This design was run with a modified .lib file in place of the original IHP SG13G2 PDK's. Gate delays, capacitances and power were changed (see the excerpt below), so these are not the results of the original IHP SG13G2. The PDK's .lef, .gds and wire RC files are unchanged.

[config.mk]
export PLATFORM = ihp-sg13g2
export DESIGN_NAME = param_fetch_arbiter
export DESIGN_NICKNAME = d
export VERILOG_FILES = /design/src/rtl/param_fetch_arbiter.sv
export SDC_FILE = /design/constraint.sdc
export NUM_CORES = 1
export LEC_CHECK = 0
export CORE_MARGIN = 20
export CORE_UTILIZATION = 41
export DETAILED_ROUTE_END_ITERATION = 16
export DONT_BUFFER_PORTS = 1
export GPL_ROUTABILITY_DRIVEN = 0
export GPL_TIMING_DRIVEN = 0
export LIB_FILES = /design/modified/sg13g2_stdcell_typ_1p20V_25C.lib
export SETUP_SLACK_MARGIN = 0.2
export SYNTH_ARGS = -nofsm -noshare
export SYNTH_HDL_FRONTEND = slang
export SYNTH_SLANG_ARGS = --single-unit
[constraint.sdc]
create_clock -name clk -period 1 [get_ports clk]
set_input_delay 0.2 -clock clk [delete_from_list [all_inputs] [get_ports clk]]
set_output_delay 0.2 -clock clk [all_outputs]
set_load 0.05 [all_outputs]
[src/rtl/param_fetch_arbiter.sv]
`default_nettype none
// ============================================================================
// Module      : param_fetch_arbiter
// Description : Round-robin arbiter sharing the single-port layer-parameter
//               BRAM between NUM_REQ consumers, one outstanding read at a time.
//               Define PARAM_FETCH_FIXED_PRIO_EN for lowest-index-wins priority.
// Revision    : 1.0 - initial release
// ============================================================================
module param_fetch_arbiter #(
  parameter int NUM_REQ     = 3,
  parameter int PARAM_WIDTH = 32,
  parameter int ADDR_WIDTH  = 8,
  parameter int RD_LATENCY  = 2
) (
  input  logic                                 clk,
  input  logic                                 rst_n,
  input  logic [NUM_REQ-1:0][ADDR_WIDTH-1:0]   req_addr,
  input  logic [NUM_REQ-1:0]                   req_addr_valid,
  output logic [NUM_REQ-1:0]                   req_addr_ready,
  output logic [PARAM_WIDTH-1:0]               req_data,
  output logic [NUM_REQ-1:0]                   req_data_valid,
  input  logic [NUM_REQ-1:0]                   req_data_ready,
  output logic                                 mem_en,
  output logic [ADDR_WIDTH-1:0]                mem_addr,
  input  logic [PARAM_WIDTH-1:0]               mem_rdata,
  output logic                                 busy
);

  localparam int PTR_W = (NUM_REQ > 1) ? $clog2(NUM_REQ) : 1;
  localparam int LAT_W = (RD_LATENCY > 1) ? $clog2(RD_LATENCY) : 1;

  localparam logic [LAT_W-1:0] c_lat_last = LAT_W'(RD_LATENCY - 1);

  localparam logic [1:0] c_idle  = 2'd0;
  localparam logic [1:0] c_issue = 2'd1;
  localparam logic [1:0] c_wait  = 2'd2;
  localparam logic [1:0] c_resp  = 2'd3;

  logic [1:0]             r_state;
  logic [PTR_W-1:0]       r_owner;
  logic [LAT_W-1:0]       r_lat_cnt;
  logic [ADDR_WIDTH-1:0]  r_mem_addr;
  logic [PARAM_WIDTH-1:0] r_data;
  logic [NUM_REQ-1:0]     r_data_valid;

  logic [PTR_W-1:0]       w_grant;
  logic                   w_any_valid;
  logic [ADDR_WIDTH-1:0]  w_gnt_addr;
  logic [NUM_REQ-1:0]     w_owner_oh;
  logic                   w_data_hs;

`ifdef PARAM_FETCH_FIXED_PRIO_EN
  // Descending scan so the lowest valid index is the last one written.
  always_comb begin
    w_grant = '0;
    for (int i = NUM_REQ - 1; i >= 0; i--) begin
      if (req_addr_valid[i]) w_grant = i[PTR_W-1:0];
    end
  end
`else
  localparam logic [PTR_W-1:0] c_last_req = PTR_W'(NUM_REQ - 1);
  localparam logic [PTR_W:0]   c_num_ext  = (PTR_W + 1)'(NUM_REQ);

  logic [PTR_W-1:0] r_rr_ptr;
  logic [PTR_W:0]   w_scan;

  // Circular scan from r_rr_ptr; descending offsets so the nearest valid wins.
  always_comb begin
    w_grant = '0;
    w_scan  = '0;
    for (int k = NUM_REQ - 1; k >= 0; k--) begin
      w_scan = {1'b0, r_rr_ptr} + k[PTR_W:0];
      if (w_scan >= c_num_ext) w_scan = w_scan - c_num_ext;
      if (req_addr_valid[w_scan[PTR_W-1:0]]) w_grant = w_scan[PTR_W-1:0];
    end
  end

  always_ff @(posedge clk or negedge rst_n) begin
    if (!rst_n) begin
      r_rr_ptr <= '0;
    end else if (r_state == c_resp && w_data_hs) begin
      r_rr_ptr <= (r_owner == c_last_req) ? '0 : r_owner + 1'b1;
    end
  end
`endif

  assign w_any_valid = |req_addr_valid;

  always_comb begin
    w_gnt_addr     = '0;
    req_addr_ready = '0;
    w_owner_oh     = '0;
    for (int i = 0; i < NUM_REQ; i++) begin
      if (w_grant == i[PTR_W-1:0]) begin
        w_gnt_addr        = req_addr[i];
        req_addr_ready[i] = (r_state == c_idle) && w_any_valid;
      end
      w_owner_oh[i] = (r_owner == i[PTR_W-1:0]);
    end
  end

  // r_data_valid is already one-hot on the owner, so non-owner readies drop out.
  assign w_data_hs = |(r_data_valid & req_data_ready);

  always_ff @(posedge clk or negedge rst_n) begin
    if (!rst_n) begin
      r_state      <= c_idle;
      r_owner      <= '0;
      r_lat_cnt    <= '0;
      r_mem_addr   <= '0;
      r_data       <= '0;
      r_data_valid <= '0;
    end else begin
      case (r_state)
        c_idle: begin
          if (w_any_valid) begin
            r_owner    <= w_grant;
            r_mem_addr <= w_gnt_addr;
            r_state    <= c_issue;
          end
        end
        c_issue: begin
          r_lat_cnt <= '0;
          r_state   <= c_wait;
        end
        c_wait: begin
          if (r_lat_cnt == c_lat_last) begin
            r_data       <= mem_rdata;
            r_data_valid <= w_owner_oh;
            r_state      <= c_resp;
          end else begin
            r_lat_cnt <= r_lat_cnt + 1'b1;
          end
        end
        c_resp: begin
          if (w_data_hs) begin
            r_data_valid <= '0;
            r_state      <= c_idle;
          end
        end
        default: r_state <= c_idle;
      endcase
    end
  end

  assign mem_en         = (r_state == c_issue);
  assign mem_addr       = r_mem_addr;
  assign req_data       = r_data;
  assign req_data_valid = r_data_valid;
  assign busy           = (r_state != c_idle);

endmodule
`default_nettype wire

[ihp-sg13g2_excerpts/config.mk]
# Excerpt of ihp-sg13g2/config.mk
# A value set with ?= is a default, which the design's own settings replace.
export DONT_USE_CELLS += \
sg13g2_lgcp_1 \
sg13g2_sighold \
sg13g2_slgcp_1 \
sg13g2_dfrbp_2
export IO_PLACER_V ?= Metal2
export IO_PLACER_H ?= Metal3
export MIN_ROUTING_LAYER    ?= Metal2
export MAX_ROUTING_LAYER    ?= Metal5
[ihp-sg13g2_excerpts/tech.lef]
# Excerpt of ihp-sg13g2/lef/sg13g2_tech.lef
LAYER Metal1
  TYPE ROUTING ;
  DIRECTION HORIZONTAL ;
  PITCH 0.42 ;
  WIDTH 0.16 ;
END Metal1
LAYER Metal2
  TYPE ROUTING ;
  DIRECTION VERTICAL ;
  PITCH 0.48 ;
  WIDTH 0.20 ;
END Metal2
LAYER Metal3
  TYPE ROUTING ;
  DIRECTION HORIZONTAL ;
  PITCH 0.42 ;
  WIDTH 0.20 ;
END Metal3
LAYER Metal4
  TYPE ROUTING ;
  DIRECTION VERTICAL ;
  PITCH 0.48 ;
  WIDTH 0.20 ;
END Metal4
LAYER Metal5
  TYPE ROUTING ;
  DIRECTION HORIZONTAL ;
  PITCH 0.42 ;
  WIDTH 0.20 ;
END Metal5
# Excerpt of ihp-sg13g2/lef/sg13g2_stdcell.lef
SITE CoreSite
  CLASS CORE ;
  SIZE 0.48 BY 3.78 ;
END CoreSite
[ihp-sg13g2_excerpts/setRC.tcl]
# Excerpt of ihp-sg13g2/setRC.tcl
# kohm/um and pF/um, for estimates until the routed wires are extracted.
set_layer_rc -layer Metal2 -resistance 2.53519E-03 -capacitance 1.69121E-04
set_layer_rc -layer Metal3 -resistance 1.54329E-03 -capacitance 1.82832E-04
set_layer_rc -layer Metal4 -resistance 6.31424E-04 -capacitance 1.66454E-04
set_layer_rc -layer Metal5 -resistance 6.84051E-04 -capacitance 8.57431E-05
set_wire_rc -signal -resistance 2.07259E-03 -capacitance 1.73072E-04
set_wire_rc -clock -resistance 2.48603E-03 -capacitance 1.44812E-04
[ihp-sg13g2_excerpts/modified/cells.lib]
/* modified .lib: these are not the original PDK's values */
/* Excerpt of the modified library that the flow read. It holds, for a selection of cell families,
   the type with the most instances after synthesis (run 1). Some cells of the worst setup path
   after layout (run 1) are included. Delay tables are given for some arcs of that path, cut to the
   rows and columns near its slews and loads. The other tables are samples, cut to their first index
   points. Everything else is left out. */
/* /design/modified/sg13g2_stdcell_typ_1p20V_25C.lib (modified) */
library (sg13g2_stdcell_typ_1p20V_25C) {
  delay_model : table_lookup;
  capacitive_load_unit (1,pf);
  leakage_power_unit : "1pW";
  time_unit : "1ns";
  voltage_unit : "1V";
  nom_voltage : 1.2;
  power_lut_template (POWER_7x7ds1) {
    variable_1 : input_transition_time;
    variable_2 : total_output_net_capacitance;
  }
  lu_table_template (TIMING_DELAY_7x7ds1) {
    variable_1 : input_net_transition;
    variable_2 : total_output_net_capacitance;
  }
  power_lut_template (passive_POWER_7x1ds1) {
    variable_1 : input_transition_time;
  }
  cell (sg13g2_a21o_1) {
    area : 12.7008;
    cell_leakage_power : 66.4843;
    pin (X) {
      direction : "output";
      function : "((A1*A2)+B1)";
      timing () {
        related_pin : "A1";
        timing_sense : positive_unate;
        timing_type : combinational;
        cell_rise (TIMING_DELAY_7x7ds1) {
          index_1 ("0.0186, 0.0966");
          index_2 ("0.001, 0.0234, 0.039");
          values ( \
            "0.0597688, 0.11208, 0.14465", \
            "0.0863158, 0.13872, 0.171274" \
          );
        }
      }
    }
    pin (A1) {
      direction : "input";
      capacitance : 0.00307087;
    }
    pin (A2) {
      direction : "input";
      capacitance : 0.00317229;
    }
    pin (B1) {
      direction : "input";
      capacitance : 0.00297374;
    }
  }
  cell (sg13g2_and2_1) {
    area : 9.072;
    cell_leakage_power : 49.5396;
    pin (X) {
      direction : "output";
      function : "(A*B)";
      timing () {
        related_pin : "A";
        timing_sense : positive_unate;
        timing_type : combinational;
        cell_rise (TIMING_DELAY_7x7ds1) {
          index_1 ("0.0186, 0.0966");
          index_2 ("0.001, 0.0234");
          values ( \
            "0.0550269, 0.112118", \
            "0.0817444, 0.139643" \
          );
        }
      }
    }
    pin (A) {
      direction : "input";
      capacitance : 0.00193235;
    }
    pin (B) {
      direction : "input";
      capacitance : 0.00192745;
    }
  }
  cell (sg13g2_buf_1) {
    area : 7.2576;
    cell_leakage_power : 80.5314;
    pin (X) {
      direction : "output";
      function : "A";
    }
    pin (A) {
      direction : "input";
      capacitance : 0.002535;
    }
  }
  cell (sg13g2_buf_8) {
    area : 23.5872;
    pin (X) {
      direction : "output";
      function : "A";
      timing () {
        related_pin : "A";
        timing_sense : positive_unate;
        timing_type : combinational;
        cell_rise (TIMING_DELAY_7x7ds1) {
          index_1 ("0.0186, 0.0966");
          index_2 ("0.001, 0.1872");
          values ( \
            "0.0687206, 0.158315", \
            "0.115225, 0.206265" \
          );
        }
      }
    }
    pin (A) {
      direction : "input";
      capacitance : 0.00959367;
    }
  }
  cell (sg13g2_dfrbpq_1) {
    area : 48.9888;
    cell_leakage_power : 326.73;
    pin (Q) {
      direction : "output";
      function : "IQ";
    }
    pin (CLK) {
      direction : "input";
      capacitance : 0.00265889;
      internal_power () {
        rise_power (passive_POWER_7x1ds1) {
          index_1 ("0.0186, 0.0966, 0.174");
          values ( \
            "0.0111573, 0.0107671, 0.0107938" \
          );
        }
      }
    }
    pin (D) {
      direction : "input";
      capacitance : 0.00136284;
    }
    pin (RESET_B) {
      direction : "input";
      capacitance : 0.00488319;
    }
    ff (IQ,IQN) {
      clear : "RESET_B'";
      clocked_on : "CLK";
      next_state : "D";
    }
  }
  cell (sg13g2_dfrbpq_2) {
    area : 50.8032;
    pin (Q) {
      direction : "output";
      function : "IQ";
      timing () {
        related_pin : "CLK";
        timing_sense : non_unate;
        timing_type : rising_edge;
        cell_rise (TIMING_DELAY_7x7ds1) {
          index_1 ("0.0186, 0.0966");
          index_2 ("0.001, 0.0468");
          values ( \
            "0.128959, 0.184219", \
            "0.157872, 0.213124" \
          );
        }
      }
    }
    pin (CLK) {
      direction : "input";
      capacitance : 0.0026679;
    }
    pin (D) {
      direction : "input";
      capacitance : 0.00136635;
    }
    pin (RESET_B) {
      direction : "input";
      capacitance : 0.00492549;
    }
    ff (IQ,IQN) {
      clear : "RESET_B'";
      clocked_on : "CLK";
      next_state : "D";
    }
  }
  cell (sg13g2_inv_1) {
    area : 5.4432;
    cell_leakage_power : 27.0914;
    pin (Y) {
      direction : "output";
      function : "!(A)";
      timing () {
        related_pin : "A";
        timing_sense : negative_unate;
        timing_type : combinational;
        cell_rise (TIMING_DELAY_7x7ds1) {
          index_1 ("0.0186, 0.0966");
          index_2 ("0.001, 0.0234");
          values ( \
            "0.0162461, 0.0670686", \
            "0.0314684, 0.100629" \
          );
        }
      }
    }
    pin (A) {
      direction : "input";
      capacitance : 0.00255203;
    }
  }
  cell (sg13g2_mux2_1) {
    area : 18.144;
    cell_leakage_power : 155.194;
    pin (X) {
      direction : "output";
      function : "(!S*A0)+(S*A1)";
      timing () {
        related_pin : "A0";
        timing_sense : positive_unate;
        timing_type : combinational;
        cell_rise (TIMING_DELAY_7x7ds1) {
          index_1 ("0.0186, 0.0966");
          index_2 ("0.001, 0.0234");
          values ( \
            "0.087094, 0.164946", \
            "0.126244, 0.204463" \
          );
        }
      }
      internal_power () {
        related_pin : "S";
        rise_power (POWER_7x7ds1) {
          index_1 ("0.0186, 0.0966");
          index_2 ("0.001, 0.0234, 0.039");
          values ( \
            "0.00553683, 0.005769, 0.00578577", \
            "0.00548111, 0.00570151, 0.00573713" \
          );
        }
      }
    }
    pin (A0) {
      direction : "input";
      capacitance : 0.00225225;
    }
    pin (A1) {
      direction : "input";
      capacitance : 0.00233653;
    }
    pin (S) {
      direction : "input";
      capacitance : 0.00409075;
    }
  }
  cell (sg13g2_nand2_2) {
    area : 10.8864;
    pin (Y) {
      direction : "output";
      function : "!(A*B)";
      timing () {
        related_pin : "A";
        timing_sense : negative_unate;
        timing_type : combinational;
        cell_fall (TIMING_DELAY_7x7ds1) {
          index_1 ("0.0186, 0.0966");
          index_2 ("0.001, 0.0468");
          values ( \
            "0.0238727, 0.110499", \
            "0.0418512, 0.146101" \
          );
        }
      }
    }
    pin (A) {
      direction : "input";
      capacitance : 0.00615078;
    }
    pin (B) {
      direction : "input";
      capacitance : 0.00628444;
    }
  }
  cell (sg13g2_nand4_1) {
    area : 10.8864;
    cell_leakage_power : 63.1845;
    pin (Y) {
      direction : "output";
      function : "!(A*B*C*D)";
      internal_power () {
        related_pin : "D";
        rise_power (POWER_7x7ds1) {
          index_1 ("0.0186, 0.0966");
          index_2 ("0.001, 0.0234, 0.039");
          values ( \
            "0.00268987, 0.00264667, 0.00264358", \
            "0.00245684, 0.00255079, 0.00249201" \
          );
        }
      }
    }
    pin (A) {
      direction : "input";
      capacitance : 0.00315813;
    }
    pin (B) {
      direction : "input";
      capacitance : 0.00331137;
    }
    pin (C) {
      direction : "input";
      capacitance : 0.00333198;
    }
    pin (D) {
      direction : "input";
      capacitance : 0.00329927;
    }
  }
  cell (sg13g2_nor2_1) {
    area : 7.2576;
    cell_leakage_power : 56.388;
    pin (Y) {
      direction : "output";
      function : "!(A+B)";
    }
    pin (A) {
      direction : "input";
      capacitance : 0.0022197;
    }
    pin (B) {
      direction : "input";
      capacitance : 0.00213091;
    }
  }
  cell (sg13g2_nor2_2) {
    area : 10.8864;
    pin (Y) {
      direction : "output";
      function : "!(A+B)";
      timing () {
        related_pin : "B";
        timing_sense : negative_unate;
        timing_type : combinational;
        cell_rise (TIMING_DELAY_7x7ds1) {
          index_1 ("0.0186, 0.0966");
          index_2 ("0.0234, 0.039, 0.0648, 0.108");
          values ( \
            "0.0854128, 0.124678, 0.188994, 0.296342", \
            "0.114588, 0.154735, 0.219502, 0.327154" \
          );
        }
      }
    }
    pin (A) {
      direction : "input";
      capacitance : 0.00423642;
    }
    pin (B) {
      direction : "input";
      capacitance : 0.00409115;
    }
  }
  cell (sg13g2_o21ai_1) {
    area : 9.072;
    cell_leakage_power : 79.7832;
    pin (Y) {
      direction : "output";
      function : "!((A1+A2)*B1)";
      timing () {
        related_pin : "A2";
        timing_sense : negative_unate;
        timing_type : combinational;
        cell_rise (TIMING_DELAY_7x7ds1) {
          index_1 ("0.0186, 0.0966");
          index_2 ("0.001, 0.0234");
          values ( \
            "0.0742744, 0.274782", \
            "0.11163, 0.32003" \
          );
        }
      }
    }
    pin (A1) {
      direction : "input";
      capacitance : 0.00266352;
    }
    pin (A2) {
      direction : "input";
      capacitance : 0.00263907;
    }
    pin (B1) {
      direction : "input";
      capacitance : 0.00253561;
    }
  }
  cell (sg13g2_or3_1) {
    area : 12.7008;
    cell_leakage_power : 76.8115;
    pin (X) {
      direction : "output";
      function : "(A+B+C)";
      timing () {
        related_pin : "A";
        timing_sense : positive_unate;
        timing_type : combinational;
        cell_rise (TIMING_DELAY_7x7ds1) {
          index_1 ("0.0186, 0.0966, 0.174");
          index_2 ("0.001, 0.0234");
          values ( \
            "0.0632653, 0.129553", \
            "0.103333, 0.170007", \
            "0.130574, 0.198319" \
          );
        }
      }
    }
    pin (A) {
      direction : "input";
      capacitance : 0.00212727;
    }
    pin (B) {
      direction : "input";
      capacitance : 0.00207266;
    }
    pin (C) {
      direction : "input";
      capacitance : 0.00197053;
    }
  }
}
The following results are with the modified .lib, not the original.
# == Yosys cells after proc, flatten, opt, wreduce, memory -nomap -nowiden ==
# Cells that the tools add are included.
# classes
bitwise,1
addsub,7
n_lt_le_gt_ge,6
reduce_logical,14
mux,28
eq_ne,10
# op_table
cell,count
$mux 8,3
$mux 2,10
$lt 2x3->1 const B,3
$eq 2x2->1 const B,4
$pmux 2 s4,1
$mux 1,7
$bmux 1 s2,3
$eq 2x1->1 const B,3
$ge 3x2->1 const B,2
$logic_not 2->1,3
$mux 3,2
$ne 2x2->1 const B,3
$pmux 3 s2,1
$reduce_and 3->1,2
$reduce_bool 2->1,3
$reduce_or 3->1,2
$sub 2x2->2 const B,3
$reduce_and 2->1,2
$add 2x1->3 const B,1
$add 2x2->3 const B,1
$and 3x3->3,1
$add 2x1->2 const B,1
$ge 2x2->1 const B,1
$logic_and 1x1->1,2
2 further kinds,2
# word_totals
inputBits,64
ff_bits,50

# == Logic depth before layout (Yosys ltp) ==
# Gate-level depths: netlist (run 1).
# logic_depth
word_depth,12
depth_mapped,6
mapped_depth_nobuf,4

# == Worst setup path before layout (run 1) ==
# Ideal clock, no wire load.
# synth_timing
path_kind,input port to output port
startpoint,input req_addr_valid[2]
endpoint,output req_addr_ready[1]
t_arrival_ps,898
setup_slack_ps,-98
n_path_buf,1
cell_stages,5
t_required_ps,800
cell_sequence,nor2b_1 > o21ai_1 > buf_1 > nand2_1 > nor2_1
# synth_via
elab_chain_cells,7
word_cells_on_any_way,13
# synth_rtl
element,line_no,source
from (decl),18,"input logic [NUM_REQ-1:0] req_addr_valid,"
$bmux 1 s2,74,if (req_addr_valid[w_scan[PTR_W-1:0]]) w_grant = w_scan[PTR_W-1:0];
$mux 1 (not written as such),74,
$mux 2 (3 in series),74,
$eq 2x1->1,94,if (w_grant == i[PTR_W-1:0]) begin
$mux 1 (*),94,
to (decl),19,"output logic [NUM_REQ-1:0] req_addr_ready,"
# Mark *: on every way between the ends. The rest lies on a longest branch, timed or not. The select of a mux whose other input is x is not followed.

# == Final worst setup path (run 1) ==
# layout_timing
startpoint,register r_rr_ptr[0]
endpoint,output req_addr_ready[1]
# layout_via
elab_chain_cells,10
word_cells_on_any_way,22
# layout_rtl
element,line_no,source
from (decl),64,logic [PTR_W-1:0] r_rr_ptr;
from (signal assigned),82,r_rr_ptr <= (r_owner == c_last_req) ? '0 : r_owner + 1'b1;
$add 2x2->3,72,"w_scan = {1'b0, r_rr_ptr} + k[PTR_W:0];"
$ge 3x2->1 or $sub 2x2->2 (tied branches),73,if (w_scan >= c_num_ext) w_scan = w_scan - c_num_ext;
$mux 2,73,
$bmux 1 s2,74,
$mux 1 (not written as such),74,
$mux 2 (2 in series),74,
$mux 2 (*),74,
$eq 2x1->1 (*),94,
$mux 1 (*),94,
# Marks and branches as above.

# == The excerpt's cells in the synthesized netlist (run 1) ==
# synth_cells_by_type
lib_cell,count,area_um2
dfrbpq_1,50,2449.4
mux2_1,34,616.9
nand4_1,24,261.3
o21ai_1,15,136.1
and2_1,12,108.9
buf_1,6,43.5
nor2_1,6,43.5
inv_1,5,27.2
a21o_1,3,38.1
or3_1,1,12.7
nor2_2,1,10.9
types not in the excerpt (10),50,484.4
total,207,4233.0

# == Slew, load and delay along the final worst setup path (run 1) ==
# Extracted parasitics: loads include the wires, and delays are computed at the effective capacitance, not at the whole load.
# layout_path_start
path_kind,flip-flop to output port
launch_clk_at_ns,0.2946
# layout_path_arcs
lib_cell,arc,edge_in_out,input_wire_delay_ns,in_slew_ns,fanout,output_load_pF,arc_delay_ns
dfrbpq_2,CLK -> Q,rise -> rise,0.0000,0.0583,5,0.0226,0.1696
nor2b_1,A -> Y,rise -> fall,0.0003,0.0446,1,0.0032,0.0299
o21ai_1,A2 -> Y,fall -> rise,0.0000,0.0202,1,0.0046,0.1069
buf_2,A -> X,rise -> rise,0.0000,0.1010,2,0.0160,0.1453
buf_8,A -> X,rise -> rise,0.0002,0.0557,2,0.0107,0.0956
nand2_2,A -> Y,rise -> fall,0.0000,0.0255,2,0.0104,0.0436
nor2_2,B -> Y,fall -> rise,0.0001,0.0449,1,0.0540,0.1718
# layout_path_end
t_arrival_ns,1.0590
t_required_ns,0.8000
setup_slack_ns,-0.2590

The following results are with the modified .lib, not the original.
==> results_dict.tcl, run 1 <==
set metrics [dict create \
    status "complete, but fails checks" \
    violations "setup timing" \
    leakage_nw 142.4 \
    synth_seq_cells 50 \
    fmax_mhz 794.3 \
    drtPass1Iterations 4 \
    critical_path_arrival_ns 1.06 \
    start_kind "register" \
    final.setup_skew_ns 0.008293 \
    rr_worst_depth 9 \
    syn2layout_area_growth_pct 33.86 \
    fanout_violations 0 \
    rrSetupSlack_ns -0.12 \
    final_common_cell "mux2_1" \
    avgSynthCellArea_um2 20.45 \
    crit_buf_inv 2 \
    syn_nets 271 \
    final_util 0.5693 \
    finalCritPeriodShare 1.259 \
    diodes 0 \
    antenna_found_initial 0 \
    ir_drop_v 0.009947 \
    globalRouteOverflowTotal 0 \
    core_area_mm2 0.009954 \
    nets 333 \
    worst-setup-path-type "register to output port" \
    drv_cap 0 \
    cts_buffer_depth 2 \
    worst_setup_path_end_kind "output port" \
    drt-initial-drc-count 61 \
    r2r_end "req_data_valid[2]" \
    drc 0 \
    wl_mm 10.50 \
    portBuffers 0 \
    cts_buffers 9 \
    combPwrFrac 0.269 \
    initial_core_util 0.4253 \
    whs_path_depth 1 \
    clk_latency_ns 0.30 \
    seqPwrFrac 0.655 \
    viasPerCell 6.604 \
    slowest_delay_ns 0.17 \
    cts.clk_slew.worst_paths_ns 0.06 \
    swShare 0.3663 \
    avgRoutedWirePerCell_um 38.48 \
    via_count 1803 \
    cts.sinks 50 \
    tightest_slew_ns 0.2760 \
    postRouteAntennaNets 0 \
    synth_cell_types 21 \
    whs_ns 0.02809 \
    cts_max_level 3 \
    finalNonFillerCells 273 \
    maxSlewHeadroom 0.8899 \
    period_needed_ns 1.259 \
    final_cell_mix "mux2_1 (34), dfrbpq_2 (31), nand4_1 (24)" \
    yosys_warnings 1 \
    slew_viol_final 0 \
    grt_setup_unrepaired "yes" \
    cp_top_family "buffers and inverters" \
    r2r_start "r_state[0]" \
    die-width_um 141.6 \
    nWellTaps 0 \
    grtUsageTotal 0.06742 \
    root_buffer "buf_4" \
    min_to "req_data[26]" \
    worst_slack_ns -0.2590 \
    hp-start "mem_rdata[26]" \
    placed_area_mm2 0.004384 \
    finalSetupViolations 43 \
    power_frac_clock 0.076 \
    placed_cells 219 \
    dp_hpwl_mm 7.290 \
    drive_gt1_frac 0.3700 \
    critPathSlowestCell "dfrbpq_2" \
    intPower_mw 5.845 \
    required_ns 0.80 \
    grt_pass1_wl_mm 14.12 \
    die_h_um 141.6 \
    synth_area_mm2 0.004233 \
    design_area_mm2 0.005666 \
    num_rows 26 \
    hold_viol_final 0 \
    pin_count 112 \
    worst-path-max-fanout 5 \
    die-area_mm2 0.02005 \
    ys_seq_area_frac 0.5787 \
    grt_pass1_vias 1840 \
    hold_path.class "primary input to register" \
    worstPathCellList "nor2b_1 > o21ai_1 > buf_2 > buf_8 > nand2_2 > nor2_2" \
    synthCells 207 \
    grt_max_degree 15 \
    p_switching_mw 3.379 \
    power.density_mw_per_mm2 1628 \
    cts_tree "done" \
]
[routing by layer]
| layer | track usage | vias up | wire, um |
|---|---|---|---|
| Metal1 | - | 913 | - |
| Metal2 | 0.1666 | 846 | 5508 |
| Metal3 | 0.1099 | 44 | 4834 |
| Metal4 | 0 | 0 | 161 |
| Metal5 | 0 | - | 0 |
[power by group through the flow]
stage,logic (mW),clock network [mW],registers [mW]
after floorplan,1.23,0,5.75
final,2.48,0.700,6.04
after detailed placement,1.54,0,5.98
after global routing,2.68,0.801,6.11
after global placement,1.45,0,5.97
after CTS,2.17,0.714,5.95
[cell usage after synthesis]
library cell	count	share of area
mux2_1	34	0.15
nor2b_1	5	0.011
dfrbpq_1	50	0.58
nor3_1	1	0.0021
a21oi_1	3	0.0064
nand2_1	18	0.031
nor2_2	1	0.0026
nor2_1	6	0.010
nand3b_1	1	0.0030
nand2b_1	5	0.011
and2_1	12	0.026
buf_4	4	0.014
buf_2	3	0.0064
and3_1	9	0.027
inv_1	5	0.0064
buf_1	6	0.010
or3_1	1	0.0030
nand4_1	24	0.062
o21ai_1	15	0.032
a221oi_1	1	0.0034
a21o_1	3	0.0090
[worst max-delay path by stage]
stage | startpoint | to | slack [ns] | depth (start not counted)
2_1_floorplan | req_addr_valid[0] | req_addr_ready[0] | 0.06 | 5
4_1_cts | r_rr_ptr[0] | req_addr_ready[1] | -0.25 | 6
6_report | r_rr_ptr[0] | req_addr_ready[1] | -0.26 | 6
5_1_grt | r_rr_ptr[0] | req_addr_ready[1] | -0.33 | 6
3_3_place_gp | r_state[1] | req_addr_ready[1] | -0.09 | 4
3_5_place_dp | r_state[0] | req_data[25] | -0.38 | 6
[state kept, by name, summed over array words and instances, names as in the netlist]
register and count:
r_owner 2, mem_addr 8, req_data 32, r_lat_cnt 1
req_data_valid 3, r_rr_ptr 2, r_state 2
[logic make-up after synthesis]
| group | count (synthesis) | synth area share |
|---|---|---|
| AOI/OAI and AO/OA | 22 | 0.05101 |
| buffers and inverters | 18 | 0.03686 |
| DFF | 50 | 0.5787 |
| muxes | 34 | 0.1457 |
| and+or+nand+nor | 83 | 0.1877 |
[repair_timing]
item	in CTS	in global routing
setup buffers	20	2
endpoints found under the hold margin	14	6
resized for setup	71	44
setup endpoints to repair	48	89
hold buffers	6	6
pin swaps	9	5
[cell type report]
cell class              instances  area (um^2)
plain buffers                  13        301.2
repair buffers                 51        954.4
flip-flops and latches         50         2506
multi-input cells             139         1680
clock buffers                  15        185.1
fillers                       515         4287
inverters                       5        39.92
[stage by stage]
step           TNS [ns]  total power [mW]  setup WS [ns]
6_report         -3.296             9.224        -0.2590
5_1_grt          -5.427             9.594        -0.3285
4_1_cts         -0.8512             8.839        -0.2497
3_5_place_dp     -5.986             7.521        -0.3754
3_3_place_gp    -0.1859             7.418       -0.09303
2_1_floorplan         0             6.978        0.05655
(Power assumes the default switching activity.)
==> run 2: changes to the inputs <==
--- a/config.mk
+++ b/config.mk
@@ -12,6 +12,7 @@
 export GPL_ROUTABILITY_DRIVEN = 0
 export GPL_TIMING_DRIVEN = 0
 export LIB_FILES = /design/modified/sg13g2_stdcell_typ_1p20V_25C.lib
+export PLACE_DENSITY = 0.55
 export SETUP_SLACK_MARGIN = 0.2
 export SYNTH_ARGS = -nofsm -noshare
 export SYNTH_HDL_FRONTEND = slang
The following results are with the modified .lib, not the original.
==> run 2 against run 1 <==
The flow finishes with violations (hold timing, fanout limit, setup timing). Register-to-register slack got worse by 0.04 ns. Fmax decreased by 0.35%. Power increased by 1.6%. Largest cell class unchanged. Highest routed layer unchanged.
==> results_dict.tcl, run 2 (same netlist as run 1, synthesis figures left out) <==
set metrics [dict create \
    status "complete, but fails checks" \
    violations "hold timing, fanout limit, setup timing" \
    antenna_found_initial 0 \
    drtPass1Iterations 4 \
    p_switching_mw 3.404 \
    die_h_um 141.6 \
    pre_cts_ws_ns -0.3724 \
    design_area_mm2 0.005646 \
    start_kind "register" \
    drc 0 \
    grt_pass1_wl_mm 14.69 \
    finalCritPeriodShare 1.263 \
    final_cell_mix "mux2_1 (34), dfrbpq_2 (34), nand4_1 (24)" \
    placed_cells 220 \
    hold_viol_final 32 \
    crit_buf_inv 2 \
    cts_buffers 9 \
    fillers 492 \
    dp_hpwl_mm 7.670 \
    drv_cap 0 \
    cts_max_level 3 \
    leakage_nw 144.1 \
    drive_gt1_frac 0.4030 \
    period_needed_ns 1.263 \
    diodes 0 \
    swShare 0.3633 \
    nWellTaps 0 \
    cts_buffer_depth 2 \
    power_frac_clock 0.075 \
    die-area_mm2 0.02005 \
    pin_count 112 \
    worst-path-max-fanout 5 \
    slowest_delay_ns 0.17 \
    finalNonFillerCells 268 \
    intPower_mw 5.966 \
    clk_latency_ns 0.30 \
    ir_drop_v 0.01973 \
    grt_max_degree 51 \
    die-width_um 141.6 \
    tightest_slew_ns 0.4259 \
    worst_slack_ns -0.2634 \
    seqPwrFrac 0.646 \
    viasPerCell 6.765 \
    avgRoutedWirePerCell_um 39.47 \
    via_count 1813 \
    cp_top_family "simple AND/OR/NAND/NOR gates" \
    critical_path_depth 6 \
    fanout_violations 1 \
    worst-setup-path-type "register to output port" \
    wl_mm 10.58 \
    slew_viol_final 0 \
    whs_ns -0.02494 \
    syn2layout_area_growth_pct 33.39 \
    power.density_mw_per_mm2 1660 \
    cts_tree "done" \
    cts.clk_slew.worst_paths_ns 0.06 \
    core_area_mm2 0.009954 \
    postRouteAntennaNets 0 \
    worst_setup_path_end_kind "output port" \
    portBuffers 0 \
    required_ns 0.80 \
    num_rows 26 \
    initial_core_util 0.4253 \
    maxSlewHeadroom 0.8301 \
    critical_path_arrival_ns 1.06 \
    rr_worst_depth 9 \
    root_buffer "buf_4" \
    critPathSlowestCell "dfrbpq_2" \
    grtUsageTotal 0.06946 \
    final.setup_skew_ns 0.007273 \
    globalRouteOverflowTotal 0 \
    grt_setup_unrepaired "yes" \
    largest_reg_flops 32 \
    cts.sinks 50 \
    worstPathCellList "nor2b_1 > o21ai_1 > buf_2 > buf_8 > nand2_2 > nor2_2" \
    nets 328 \
    combPwrFrac 0.279 \
    fmax_mhz 791.5 \
    drt-initial-drc-count 126 \
    grt_pass1_vias 1879 \
    hold_path.class "primary input to async pin" \
    placed_area_mm2 0.004391 \
    finalSetupViolations 44 \
]
## run 2: per-stage QoR
stage / setup TNS (ns) / utilization / power, mW / hold WS [ns]
after detailed placement: -6.514 / 0.4411 / 7.551 / 0.2506
after floorplan: 0 / - / 6.978 / 0.2263
after global routing: -6.154 / 0.5673 / 9.747 / -0.02326
after CTS: -3.508 / 0.5376 / 9.049 / -0.01993
after global placement: -0.1574 / 0.4316 / 7.395 / 0.2457
final: -4.337 / 0.5673 / 9.371 / -0.02494
## run 2: area by class of cell
cell class / count / area, um^2 / area share
flip-flops and latches: 50 / 2511 / 0.4447
plain buffers: 13 / 315.7 / 0.05591
clock buffers: 15 / 185.1 / 0.03278
inverters: 5 / 56.25 / 0.009961
repair buffers: 46 / 894.5 / 0.1584
multi-input cells: 139 / 1684 / 0.2982
## run 2: timing repair
item,CTS,global route
endpoints found under the hold margin,21,8
gates cloned,0,0
resized for setup,80,45
setup endpoints to repair,50,84
setup buffers,25,4
pin swaps,10,11
## run 2: path summary, 6_finish.rpt
| kind | start | endpoint | slack (ns) |
|---|---|---|---|
| worst max-delay path | r_rr_ptr[0] | req_addr_ready[1] | -0.26 |
| worst min-delay path | rst_n | r_rr_ptr[1] | -0.02 |
| worst max register to register | r_state[0] | req_data_valid[2] | -0.16 |
| worst min register to register | r_owner[0] | r_owner[0] | 0.26 |
| max in group asynchronous | rst_n | req_data[24] | 0.19 |
| min in group clk | req_addr[12] | mem_addr[4] | 0.02 |
## run 2: layer usage
| layer | global-route usage | up-vias | routed length, um |
|---|---|---|---|
| Metal1 | - | 902 | - |
| Metal2 | 0.1801 | 841 | 5691 |
| Metal3 | 0.1051 | 70 | 4504 |
| Metal4 | 0.002366 | 0 | 382 |
| Metal5 | 0 | - | 0 |
## run 2: power groups by stage
stage	clock, mW	combinational, mW	sequential [mW]
finish	0.703	2.61	6.06
global route	0.799	2.81	6.14
CTS	0.716	2.37	5.96
detailed placement	0	1.56	5.99
global placement	0	1.43	5.96
floorplan	0	1.23	5.75
